--- src/rtl/mem_wb_pipeline_reg.sv ---
// MEM/WB pipeline register: captures the result byte lanes, destination addresses and
// write enables, and keeps a one-deep history copy plus a retired-instruction counter.
module mem_wb_pipeline_reg #(
  parameter int DATA_W     = 8,
  parameter int REG_ADDR_W = 5,
  parameter int CNT_W      = 16
) (
  input  logic                  clock,
  input  logic                  reset_n,
  input  logic                  stall,
  input  logic                  flush,
  input  logic [DATA_W-1:0]     data_top_in,
  input  logic [DATA_W-1:0]     data_bot_in,
  input  logic [REG_ADDR_W-1:0] rd_top_in,
  input  logic [REG_ADDR_W-1:0] rd_bot_in,
  input  logic                  we_top_in,
  input  logic                  we_bot_in,
  input  logic                  valid_in,
  output logic [DATA_W-1:0]     mem_wb_top,
  output logic [DATA_W-1:0]     mem_wb_bot,
  output logic [DATA_W-1:0]     mem_wb_tm1_top,
  output logic [DATA_W-1:0]     mem_wb_tm1_bot,
  output logic [REG_ADDR_W-1:0] rd_top,
  output logic [REG_ADDR_W-1:0] rd_bot,
  output logic                  we_top,
  output logic                  we_bot,
  output logic                  valid,
  output logic                  tm1_valid,
  output logic                  wr_collision,
  output logic [CNT_W-1:0]      retire_count
);

  logic [DATA_W-1:0]     r_top, r_bot, r_tm1Top, r_tm1Bot;
  logic [REG_ADDR_W-1:0] r_rdTop, r_rdBot;
  logic                  r_weTop, r_weBot, r_valid, r_tm1Valid, r_collision;
  logic [CNT_W-1:0]      r_retireCount;

  logic w_advance;
  logic w_dup;

  // A flush forces the stage to move even while stalled so the bubble is inserted.
  assign w_advance = ~stall | flush;
  assign w_dup     = we_top_in & we_bot_in & (rd_top_in == rd_bot_in);

  always_ff @(posedge clock or negedge reset_n) begin
    if (!reset_n) begin
      r_top         <= '0;
      r_bot         <= '0;
      r_tm1Top      <= '0;
      r_tm1Bot      <= '0;
      r_rdTop       <= '0;
      r_rdBot       <= '0;
      r_weTop       <= 1'b0;
      r_weBot       <= 1'b0;
      r_valid       <= 1'b0;
      r_tm1Valid    <= 1'b0;
      r_collision   <= 1'b0;
      r_retireCount <= '0;
    end else if (w_advance) begin
      r_tm1Top   <= r_top;
      r_tm1Bot   <= r_bot;
      r_tm1Valid <= r_valid;
      if (r_valid) begin
        r_retireCount <= r_retireCount + CNT_W'(1);
      end
      if (flush) begin
        r_top       <= '0;
        r_bot       <= '0;
        r_rdTop     <= '0;
        r_rdBot     <= '0;
        r_weTop     <= 1'b0;
        r_weBot     <= 1'b0;
        r_valid     <= 1'b0;
        r_collision <= 1'b0;
      end else begin
        // Top lane wins a same-address dual write; the bottom enable is suppressed.
        r_top       <= data_top_in;
        r_bot       <= data_bot_in;
        r_rdTop     <= rd_top_in;
        r_rdBot     <= rd_bot_in;
        r_weTop     <= we_top_in & valid_in;
        r_weBot     <= we_bot_in & valid_in & ~w_dup;
        r_valid     <= valid_in;
        r_collision <= w_dup & valid_in;
      end
    end
  end

  assign mem_wb_top     = r_top;
  assign mem_wb_bot     = r_bot;
  assign mem_wb_tm1_top = r_tm1Top;
  assign mem_wb_tm1_bot = r_tm1Bot;
  assign rd_top         = r_rdTop;
  assign rd_bot         = r_rdBot;
  assign we_top         = r_weTop;
  assign we_bot         = r_weBot;
  assign valid          = r_valid;
  assign tm1_valid      = r_tm1Valid;
  assign wr_collision   = r_collision;
  assign retire_count   = r_retireCount;

endmodule

--- config.mk ---
export PLATFORM = asap7
export DESIGN_NAME = mem_wb_pipeline_reg
export DESIGN_NICKNAME = d
export VERILOG_FILES = /design/src/rtl/mem_wb_pipeline_reg.sv
export SDC_FILE = /design/constraint.sdc
export NUM_CORES = 1
export LEC_CHECK = 0
export BUFFER_PORTS_ARGS = -buffer_cell BUFx2_ASAP7_75t_R
export CELL_PAD_IN_SITES_DETAIL_PLACEMENT = 2
export CELL_PAD_IN_SITES_GLOBAL_PLACEMENT = 2
export CORE_MARGIN = 1.2
export CORE_UTILIZATION = 34
export CORNER = TC
export DETAILED_ROUTE_END_ITERATION = 8
export GPL_TIMING_DRIVEN = 0
export PLACE_DENSITY = 0.84
export SLEW_MARGIN = 20
export SYNTH_ARGS = -nofsm -noshare
export SYNTH_HDL_FRONTEND = slang
export SYNTH_SLANG_ARGS = --single-unit
--- constraint.sdc ---
# times in ps, capacitances in fF
create_clock -name clock -period 290 [get_ports clock]
set_clock_uncertainty 10 [all_clocks]
set_input_delay 14.5 -clock clock [delete_from_list [all_inputs] [get_ports clock]]
set_output_delay 14.5 -clock clock [all_outputs]
set_load 1 [all_outputs]
Word-level counts from Yosys, hierarchy flattened
Index checks and enable logic that the tools add are counted.
{ "op_classes": {"mux": 8, "n_addsub": 1, "eq_ne": 1, "bitwise": 9, "reduce_logical": 1} }
{ "ops": {"columns": ["cell", "count"], "rows": [
  ["$add A16 B1 Y16 const B", 1],
  ["$mux W8", 2],
  ["$mux W5", 2],
  ["$and A1 B1 Y1", 6],
  ["$eq A5 B5 Y1", 1],
  ["$mux W1", 4],
  ["$not A1 Y1", 2],
  ["$reduce_and A2 Y1", 1],
  ["$or A1 B1 Y1", 1]
]} }
{ "word_totals": {"input_bits": 33, "register_bits": 63, "wordCells": 32, "out_inout_bits": 63} }

Logic depth before layout (Yosys ltp)
Gate-level depths: netlist of run 1.
{ "depth": {"depth_word": 5, "mapped_depth": 6, "mapped_depth_nobuf": 5} }

Least setup slack after synthesis of run 1
Ideal clock, no wire load.
{ "synth_timing": {"path_kind": "register to register", "from": "register r_retireCount[0] (netlist: retire_count[0])", "to": "register r_retireCount[15] (netlist: retire_count[15])", "synth_period_minus_slack_ps": 277.1, "slack_ps": 12.9, "path_stages_with_launch": 6, "n_path_buf": 0, "setup_time_ps": 24.6, "t_arrival_ps": 242.5, "t_required_ps": 255.4, "cell_sequence": "DFFASRHQNx1 -> OR2x2 -> AO211x2 -> OR4x1 -> OR5x1 -> XNOR2x1"} }
{ "synth_via": {"elab_chain_cells": 1} }
{ "synth_lines": {"columns": ["element", "line_no", "rtl"], "rows": [
  ["start: declaration", "36", "logic [CNT_W-1:0] r_retireCount;"],
  ["start signal: assignment", "64", "r_retireCount <= r_retireCount + CNT_W'(1);"],
  ["$add A16 B1 Y16", "64", null]
]} }
Every way passes these cells.
A chain may end at the register's enable or synchronous reset.

Worst setup path after layout of run 1
Same ends and word-level chain as after synthesis.

==> results of run 1 <==
## flip-flops by register name (all words and copies together) (netlist names), 5 cells and up
signal	flops
mem_wb_bot	8
mem_wb_tm1_bot	8
mem_wb_tm1_top	8
mem_wb_top	8
rd_bot	5
rd_top	5
retire_count	16
## worst max-delay path by stage
stage / from / end / slack (ps)
after global routing: retire_count[0] / retire_count[15] / -0.6
after global placement: retire_count[0] / retire_count[15] / 2
after CTS: retire_count[0] / retire_count[15] / 0.8
after floorplan: retire_count[0] / retire_count[15] / 13
after detailed placement: retire_count[0] / retire_count[15] / -3
final: retire_count[0] / retire_count[15] / 6
## per-stage QoR
stage,utilization (%),hold slack [ps],cells,setup slack (ps)
final,50.8,8.91,637,5.81
after floorplan,-,-16.7,372,12.9
after global placement,44.9,43.5,547,1.53
after detailed placement,44.9,44.3,547,-2.99
after CTS,50.3,6.78,630,0.808
after global routing,50.8,5.36,637,-0.593
## worst max-delay path, stage by stage (launching register included)
cell,delay (ps)
DFFASRHQNx1,68
OR2x2,30
AO211x2,33
OR4x1,53
OR5x1,56
XNOR2x1,15
## placed cells by master (no fill, tap or decap), types with 3 or more instances in the layout
cell	Yosys	final
INVx1	65	65
BUFx8	0	3
BUFx4	0	9
BUFx2	13	171
OAI21x1	4	4
TIEHIx1	1	63
XNOR2x2	15	15
OA21x2	17	17
OR4x1	4	4
DFFASRHQNx1	63	63
AO21x1	29	29
AND2x2	61	61
BUFx3	0	10
OR3x1	22	22
## report_power, final
part / switching [uW] / internal (uW) / total, uW
Combinational: 87.3 / 107 / 194
Sequential: 19.9 / 228 / 248
Clock: 92.7 / 102 / 195
Total: 200 / 437 / 637
## layer usage
metal  share of wire, %  routed length (um)  track usage, %  vias up
M6                    0                   0               0        0
M7                    0                   0               0        -
M1                    -                   -               -     1363
M3                   51                 645            17.5      179
M5                  4.9                  62            3.56        0
M2                   37                 466            15.8     2011
M4                  6.7                  84            2.91       67
## final cells by class
cell class | count | area, um2 | area share, %
Sequential cell | 63 | 23.9 | 37.5
Multi-Input combinational cell | 166 | 16.5 | 25.9
Clock buffer | 14 | 1.62 | 2.54
Tap cell | 82 | 2.39 | 3.75
Inverter | 66 | 2.93 | 4.60
Buffer | 14 | 1.09 | 1.72
Clock inverter | 2 | 0.146 | 0.229
Tie cell | 63 | 2.76 | 4.32
Timing Repair Buffer | 167 | 12.4 | 19.5
## what timing repair did
| action | 4_1_cts | 5_1_grt |
|---|---|---|
| setup endpoints to repair | 1 | 2 |
| endpoints found under the hold margin | 100 | 0 |
| hold buffers | 65 | 0 |
| pin swaps | 1 | 2 |
| gates cloned | 0 | 0 |
| setup buffers | 2 | 7 |
## cells by family after synthesis
family / after synthesis
AND/OR/NAND/NOR: 96
flip-flops: 63
XOR/XNOR: 17
buffers and inverters: 80
other: 1
AO/OA/AOI/OAI: 53
==> run_results.csv, run 1 <==
group,metric,value,unit
run_status,outcome,"completed",
synth,post-synth-top-area-fraction,53.8,%
min_path,min_path_type,"input pin to flip-flop",
synth,synthFlopType,"DFFASRHQNx1",
routing,postRouteAntennaNets,0,
clock_tree,path_clk_slew,22,ps
grt,grt_pass1_wl,1980,um
setup_path,worstPathArrival,316,ps
synth,synthCells,310,
final_layout,nNetsFinal,583,
power_and_ir_drop,p_total,637,uW
timing,max_freq,3520,MHz
routing,dr_total_vias,3620,
placement,port_buffers,93,
synth,yosysSeqAreaShare,53.8,%
setup_path,crit_fanout,7,
timing,fin_tns_setup,0,ps
synth,synth_cell_type_count,21,
min_path,whs_endpoint,"mem_wb_tm1_bot[2]",
clock_tree,cts_root_buf,"BUFx4",
placement,dpl-instance-area,56.3,um2
synth,synthTopCellsByCount,"INVx1 (65), DFFASRHQNx1 (63), AND2x2 (61), AO21x1 (29), OR3x1 (22)",
die,coreArea,126,um2
synth,yosys_warnings,1,
synth,synth_comb_area_leader,"simple AND/OR/NAND/NOR gates",
setup_path,path_class,"flip-flop to flip-flop",
routing,initialDrtViolationCount,44,
die,row_count,41,
final_layout,syn2layout_area_growth,43.4,%
synth,synth-xor-area-share,6.20,%
die,die_area,191,um2
min_path,min_from,"flush",
grt,grt_util_all_layers,8.15,%
timing,finalSetupViolCount,0,
placement,gp_congestion,0.531,
grt,grt_pass1_vias,3801,
power_and_ir_drop,powerDensity,10000,mW/mm2
die,fp.dieH,13.8,um
clock_tree,clock_latency,61,ps
setup_path,worst_setup_path_end_kind,"flip-flop",
timing,worst_pin_slew,100,ps
routing,post_drt_wl_per_cell,1.98,um
synth,async_reset_ff_share,100,%
synth,synth.area.top_cells,"DFFASRHQNx1 (54%), AND2x2 (12%), INVx1 (6.4%)",
setup_path,r2r_end,"retire_count[15]",
synth,synth_compound_area_share,11.7,%
synth,yosys.area_share.adder,0,%
routing,drt_first_pass_iters,3,
job,cap_viol_max_count,0,
power_and_ir_drop,p_leak,0.0462,uW
timing,slew_headroom,68.6,%
routing,routed_via_density,5.68,
die,start_util,35.4,%
setup_path,crit_required,322,ps
final_layout,antennaDiodeCount,0,
routing,routed_wl,1260,um
clock_tree,cts_max_level,3,
timing,finalHoldViolCount,0,
synth,yosys.area_share.simple,19.2,%
final_layout,fill_cells,918,
synth,syn_area,44.4,um2
clock_tree,cts_sinks,63,
setup_path,start_kind,"flip-flop",
synth,synth_area_leader_cell,"DFFASRHQNx1",
placement,dpl.hpwl,834,um
synth,synth_area_per_cell,0.143,um2
clock_tree,tritoncts,"built",
synth,synth_most_common_cell,"INVx1",
setup_path,timing.rr.start,"retire_count[0]",
timing,fin_crit_sh,98.0,%
synth,ys_ff_latch,63,
die,die_x,13.8,um
timing,maxSlewViolCount,0,
power_and_ir_drop,ir_drop,2.97,mV
clock_tree,clock_path_buffers,2,
grt,grt_max_degree,64,
routing,drc,0,
timing,fin_crit,284,ps
min_path,hold_depth,4,
die,io_pins,96,
setup_path,r2r_cells,5,
setup_path,r2r_slack,6,ps
final_layout,drive_gt1_share,53.0,%
final_layout,design_area,63.7,um2
grt,gr-total-overflow,0,
clock_tree,numCtsBuffers,9,
No activity file was read; power rests on OpenSTA's default activity.
==> run 2, diff against run 1 <==
==> constraint.sdc (replaced) <==
# times in ps, capacitances in fF
create_clock -name clock -period 290 [get_ports clock]
set_clock_uncertainty 10 [all_clocks]
set_input_delay 29 -clock clock [delete_from_list [all_inputs] [get_ports clock]]
set_output_delay 29 -clock clock [all_outputs]
set_load 1 [all_outputs]
==> run 2 against run 1 <==
  * The run now ends with hold timing unresolved
  * Critical endpoint unchanged
  * Flip-flop and latch count stayed put
  * Power down 1.8%
  * Fmax decreased by 0.18%
  * Routed wire length shrank 9.1%
==> run_results.csv, run 2 (synthesis results as in run 1) <==
group,metric,value,unit
routing,postRouteAntennaNets,0,
clock_tree,numCtsBuffers,9,
final_layout,largest_register_ffs,16,
final_layout,syn2layout_area_growth,36.8,%
clock_tree,clock_path_buffers,2,
grt,grt_util_all_layers,7.47,%
power_and_ir_drop,pwr-share-seq,39.6,%
final_layout,drive_gt1_share,49.5,%
timing,hold-worst-slack,-0.438,ps
timing,slew_headroom,37.0,%
timing,finalSetupViolCount,0,
power_and_ir_drop,p_leak,0.0429,uW
timing,finalHoldViolCount,1,
clock_tree,clock_latency,61,ps
routing,wl_m3,565,um
die,fp.dieH,13.8,um
setup_path,worst_setup_path_end_kind,"flip-flop",
setup_path,timing.rr.start,"retire_count[0]",
clock_tree,path_clk_slew,22,ps
clock_tree,tritoncts,"built",
final_layout,antennaDiodeCount,0,
final_layout,postLayoutCoreUtil,48.4,%
routing,post_drt_wl_per_cell,1.91,um
clock_tree,cts_max_level,3,
final_layout,nNetsFinal,545,
power_and_ir_drop,p_total,626,uW
timing,maxSlewViolCount,0,
routing,initialDrtViolationCount,51,
grt,grt_pass1_vias,3526,
power_and_ir_drop,powerDensity,10300,mW/mm2
min_path,min_path_type,"input pin to asynchronous set/reset pin",
routing,drc,0,
final_layout,final_cell_mix,"BUFx2 (138), INVx1 (65), DFFASRHQNx1 (63), TIEHIx1 (63), AND2x2 (61)",
clock_tree,cts_sinks,63,
die,die_x,13.8,um
die,start_util,35.4,%
grt,gr-total-overflow,0,
clock_tree,cts_root_buf,"BUFx4",
timing,max_freq,3510,MHz
die,coreArea,126,um2
timing,worst_pin_slew,202,ps
power_and_ir_drop,ir_drop,2.88,mV
die,row_count,41,
setup_path,path_class,"flip-flop to flip-flop",
setup_path,crit_required,322,ps
routing,routed_wl,1150,um
setup_path,start_kind,"flip-flop",
setup_path,crit_fanout,7,
setup_path,r2r_slack,5,ps
final_layout,final_common_cell,"BUFx2",
job,cap_viol_max_count,0,
power_and_ir_drop,combPwrFrac,29.3,%
routing,m2_length,435,um
routing,drt_first_pass_iters,2,
grt,grt_max_degree,64,
routing,dr_total_vias,3378,
grt,grt_pass1_wl,1820,um
placement,gp_congestion,0.531,
placement,port_buffers,93,
setup_path,worstPathArrival,317,ps
run_status,violations,"hold timing",
setup_path,startpoint,"retire_count[0]",
power_and_ir_drop,p_sw,196,uW
power_and_ir_drop,intPower,430,uW
power_and_ir_drop,sw_frac_of_total,31.3,%
die,die_area,191,um2
routing,m4_length,80,um
die,io_pins,96,
placement,dpl.hpwl,834,um
timing,fin_crit,285,ps
run_status,outcome,"finished, violations left",
routing,routed_via_density,5.64,
power_and_ir_drop,pwr-share-clk,31.0,%
final_layout,fill_cells,884,
timing,fin_crit_sh,98.2,%
routing,routed.top_layer,"M5",
run 2: changes by cell type in the layout (fill, tap and decap cells not counted):
cell	previous run	this run
BUFx2	171	138
BUFx3	10	6
BUFx8	3	2
run 2: critical path: stages (launching register included):
cell and delay (ps):
DFFASRHQNx1 68, OR2x2 30, AO211x2 34, OR4x1 51, OR5x1 57, XNOR2x1 15
run 2: area by class of cell:
cell class	instances	area (um2)	share of cell area, %
buffer	14	1.09	1.80
clock buffer	14	1.62	2.66
clock inverter	2	0.146	0.240
inverter	66	2.93	4.82
multi-input combinational	166	16.5	27.1
sequential	63	23.9	39.3
tap	82	2.39	3.93
tie	63	2.76	4.53
timing repair buffer	129	9.49	15.6
run 2: routing by layer:
metal	track usage, %	vias to the layer above
M1	-	1287
M2	14.9	1850
M3	15.7	173
M4	2.42	68
M5	3.49	0
M6	0	0
M7	0	-
run 2: per-stage QoR:
step	setup slack [ps]	setup TNS [ps]	cell area (um2)	std cells	hold WS (ps)
global route	-1.20	-1.20	60.8	599	0.893
global placement	1.53	0	56.3	547	55.7
floorplan	12.9	0	47.1	372	-2.16
CTS	0.808	0	60.5	596	2.67
finish	5.29	0	60.8	599	-0.438
detailed placement	-2.99	-2.99	56.3	547	58.8
run 2: power groups by stage:
stage | sequential [uW] | clock, uW | combinational [uW]
global placement | 256 | 0 | 160
CTS | 250 | 198 | 175
floorplan | 253 | 0 | 104
global route | 250 | 206 | 196
finish | 248 | 194 | 184
detailed placement | 257 | 0 | 163
run 2: final timing paths:
path | endpoint | cells past startpoint
max | retire_count[15] | 5
min reg2reg | retire_count[15] | 2
max in group asynchronous | rd_bot[2] | 2
min in group clock | mem_wb_tm1_bot[2] | 3
min | mem_wb_tm1_bot[4] | 2
max reg2reg | retire_count[15] | 5
run 2: repair_timing:
| action | in CTS | in global routing |
|---|---|---|
| pin swaps | 1 | 0 |
| endpoints found under the setup margin | 1 | 2 |
| gates cloned | 0 | 0 |
| hold buffers | 31 | 0 |
| endpoints found under the hold margin | 91 | 0 |
| gates resized for setup | 0 | 0 |
| setup buffers | 2 | 3 |
==> run 3, diff against run 2 <==
- CORE_MARGIN: 1.2 -> 0.5
- MAX_ROUTING_LAYER: not set -> M5
==> run 3 against run 2 <==
  * The flow now finishes without violations
  * Flip-flop and latch count unchanged
  * Global-route usage increased by 4.4 points
  * Sequential share of layout area decreased by 0.085 points
  * First-iteration DRC count decreased by 7.8%
  * Register-to-register slack improved by 3 ps
  * Critical path type unchanged
  * Critical endpoint unchanged
  * Largest cell class unchanged
  * Largest power group unchanged
==> run_results.csv, run 3 (synthesis results as in run 1) <==
group,metric,value,unit
run_status,outcome,"completed",
power_and_ir_drop,pwr-share-clk,32.2,%
placement,port_buffers,93,
grt,grt_pass1_wl,1720,um
setup_path,cpMostUsedCell,"OR4x1",
grt,grt_max_degree,64,
setup_path,path_delay_family,"simple AND/OR/NAND/NOR gates",
power_and_ir_drop,combPwrFrac,28.3,%
clock_tree,cts_root_buf,"BUFx4",
die,io_pins,96,
routing,routed_wl,1080,um
setup_path,start_kind,"flip-flop",
timing,fin_crit,282,ps
final_layout,final_common_cell,"BUFx2",
grt,grt_pass1_vias,3586,
routing,routed_via_density,5.66,
grt,grt_util_all_layers,11.9,%
setup_path,worst_setup_path_end_kind,"flip-flop",
die,start_util,34.5,%
power_and_ir_drop,intPower,435,uW
timing,setup_slack,8.43,ps
clock_tree,clock_path_buffers,2,
clock_tree,numCtsBuffers,9,
power_and_ir_drop,powerDensity,10300,mW/mm2
final_layout,drive_gt1_share,49.5,%
die,die_x,12.4,um
timing,maxSlewViolCount,0,
setup_path,crit_fanout,5,
placement,gp_congestion,0.571,
final_layout,syn2layout_area_growth,37.1,%
placement,dpl.hpwl,775,um
setup_path,path_class,"flip-flop to flip-flop",
clock_tree,cts_sinks,63,
power_and_ir_drop,sw_frac_of_total,30.9,%
timing,fin_crit_sh,97.1,%
clock_tree,cts_max_level,3,
timing,hold-worst-slack,1.04,ps
timing,worst_pin_slew,199,ps
grt,grtUsagem3,19.5,%
routing,post_drt_wl_per_cell,1.80,um
grt,use_m4,1.92,%
final_layout,antennaDiodeCount,0,
routing,initialDrtViolationCount,47,
routing,drt_first_pass_iters,2,
timing,max_freq,3550,MHz
setup_path,cp_slowest_cell,"DFFASRHQNx1",
power_and_ir_drop,p_sw,195,uW
final_layout,largest_register_ffs,16,
die,row_count,42,
clock_tree,path_clk_slew,23,ps
final_layout,nNetsFinal,545,
setup_path,crit_required,324,ps
routing,drc,0,
grt,use_m2,19.1,%
placement,place_ws,-6.90,ps
final_layout,final_cell_mix,"BUFx2 (139), INVx1 (65), DFFASRHQNx1 (63), TIEHIx1 (63), AND2x2 (61)",
timing,slew_headroom,37.8,%
job,cap_viol_max_count,0,
grt,gr-total-overflow,0,
die,die_area,155,um2
setup_path,max_stage_delay,75,ps
power_and_ir_drop,pwr-share-seq,39.5,%
clock_tree,tritoncts,"built",
clock_tree,clock_latency,61,ps
timing,finalSetupViolCount,0,
setup_path,worstPathArrival,315,ps
power_and_ir_drop,p_leak,0.0432,uW
power_and_ir_drop,ir_drop,3.07,mV
grt,grt.busiest_layer,"M3",
setup_path,crit_chain,"OR4x1, OR4x1, OR5x1, XNOR2x1",
die,fp.dieH,12.4,um
setup_path,worst-path-buf-inv,0,
timing,rsz0062_at_grt,"no",
min_path,min_path_type,"input pin to asynchronous set/reset pin",
die,coreArea,129,um2
power_and_ir_drop,p_total,630,uW
routing,dr_total_vias,3400,
routing,postRouteAntennaNets,0,
timing,finalHoldViolCount,0,
-- run 3: power by group through the flow --
stage               Sequential [uW]  Combinational, uW  Clock (uW)
detailed placement              257                162           0
finish                          249                178         203
floorplan                       253                104           0
global placement                256                158           0
global route                    251                190         215
CTS                             249                178         205
-- run 3: worst reg2reg max path: cells and delay by family, from the launching register on --
family	cells	stage delay, ps
simple gates	3	164
xor+xnor	1	16
flops	1	75
-- run 3: final cells by class --
cell class,instances,area (um2)
clock buffer,15,1.75
multi-input combinational,166,16.5
tie,63,2.76
timing repair buffer,129,9.49
clock inverter,1,0.0875
buffer,14,1.09
sequential,63,23.9
fill,912,67.7
tap,84,2.45
inverter,66,2.93
-- run 3: final timing paths --
path                                  start                end  slack, ps  cells after the start
min reg2reg                retire_count[15]   retire_count[15]         61                      2
max reg2reg                 retire_count[3]   retire_count[15]          8                      4
max in group asynchronous           reset_n          rd_bot[3]        218                      2
max                         retire_count[3]   retire_count[15]          8                      4
min in group clock                    flush  mem_wb_tm1_bot[4]          4                      3
min                                 reset_n   retire_count[15]          1                      2
-- run 3: stage by stage --
stage / setup TNS (ps) / std cells / utilization (%) / instance area [um2]
floorplan: 0 / 372 / - / 47.1
global placement: 0 / 549 / 43.8 / 56.4
detailed placement: -6.90 / 549 / 43.8 / 56.4
CTS: 0 / 598 / 47.2 / 60.7
global route: 0 / 601 / 47.4 / 60.9
finish: 0 / 601 / 47.4 / 60.9
-- run 3: what timing repair did --
action | CTS | global route
hold endpoints to repair | 91 | 0
gates resized for setup | 0 | 0
hold buffers | 31 | 0
endpoints found under the setup margin | 1 | 2
pin swaps | 0 | 2
setup buffers | 2 | 3
-- run 3: metal layers --
metal	wire length [um]	part of all wire, %	vias to the layer above
M5	51	4.7	0
M4	50	4.6	67
M3	556	51	160
M7	0	0	-
M1	-	-	1288
M6	0	0	0
M2	423	39	1885
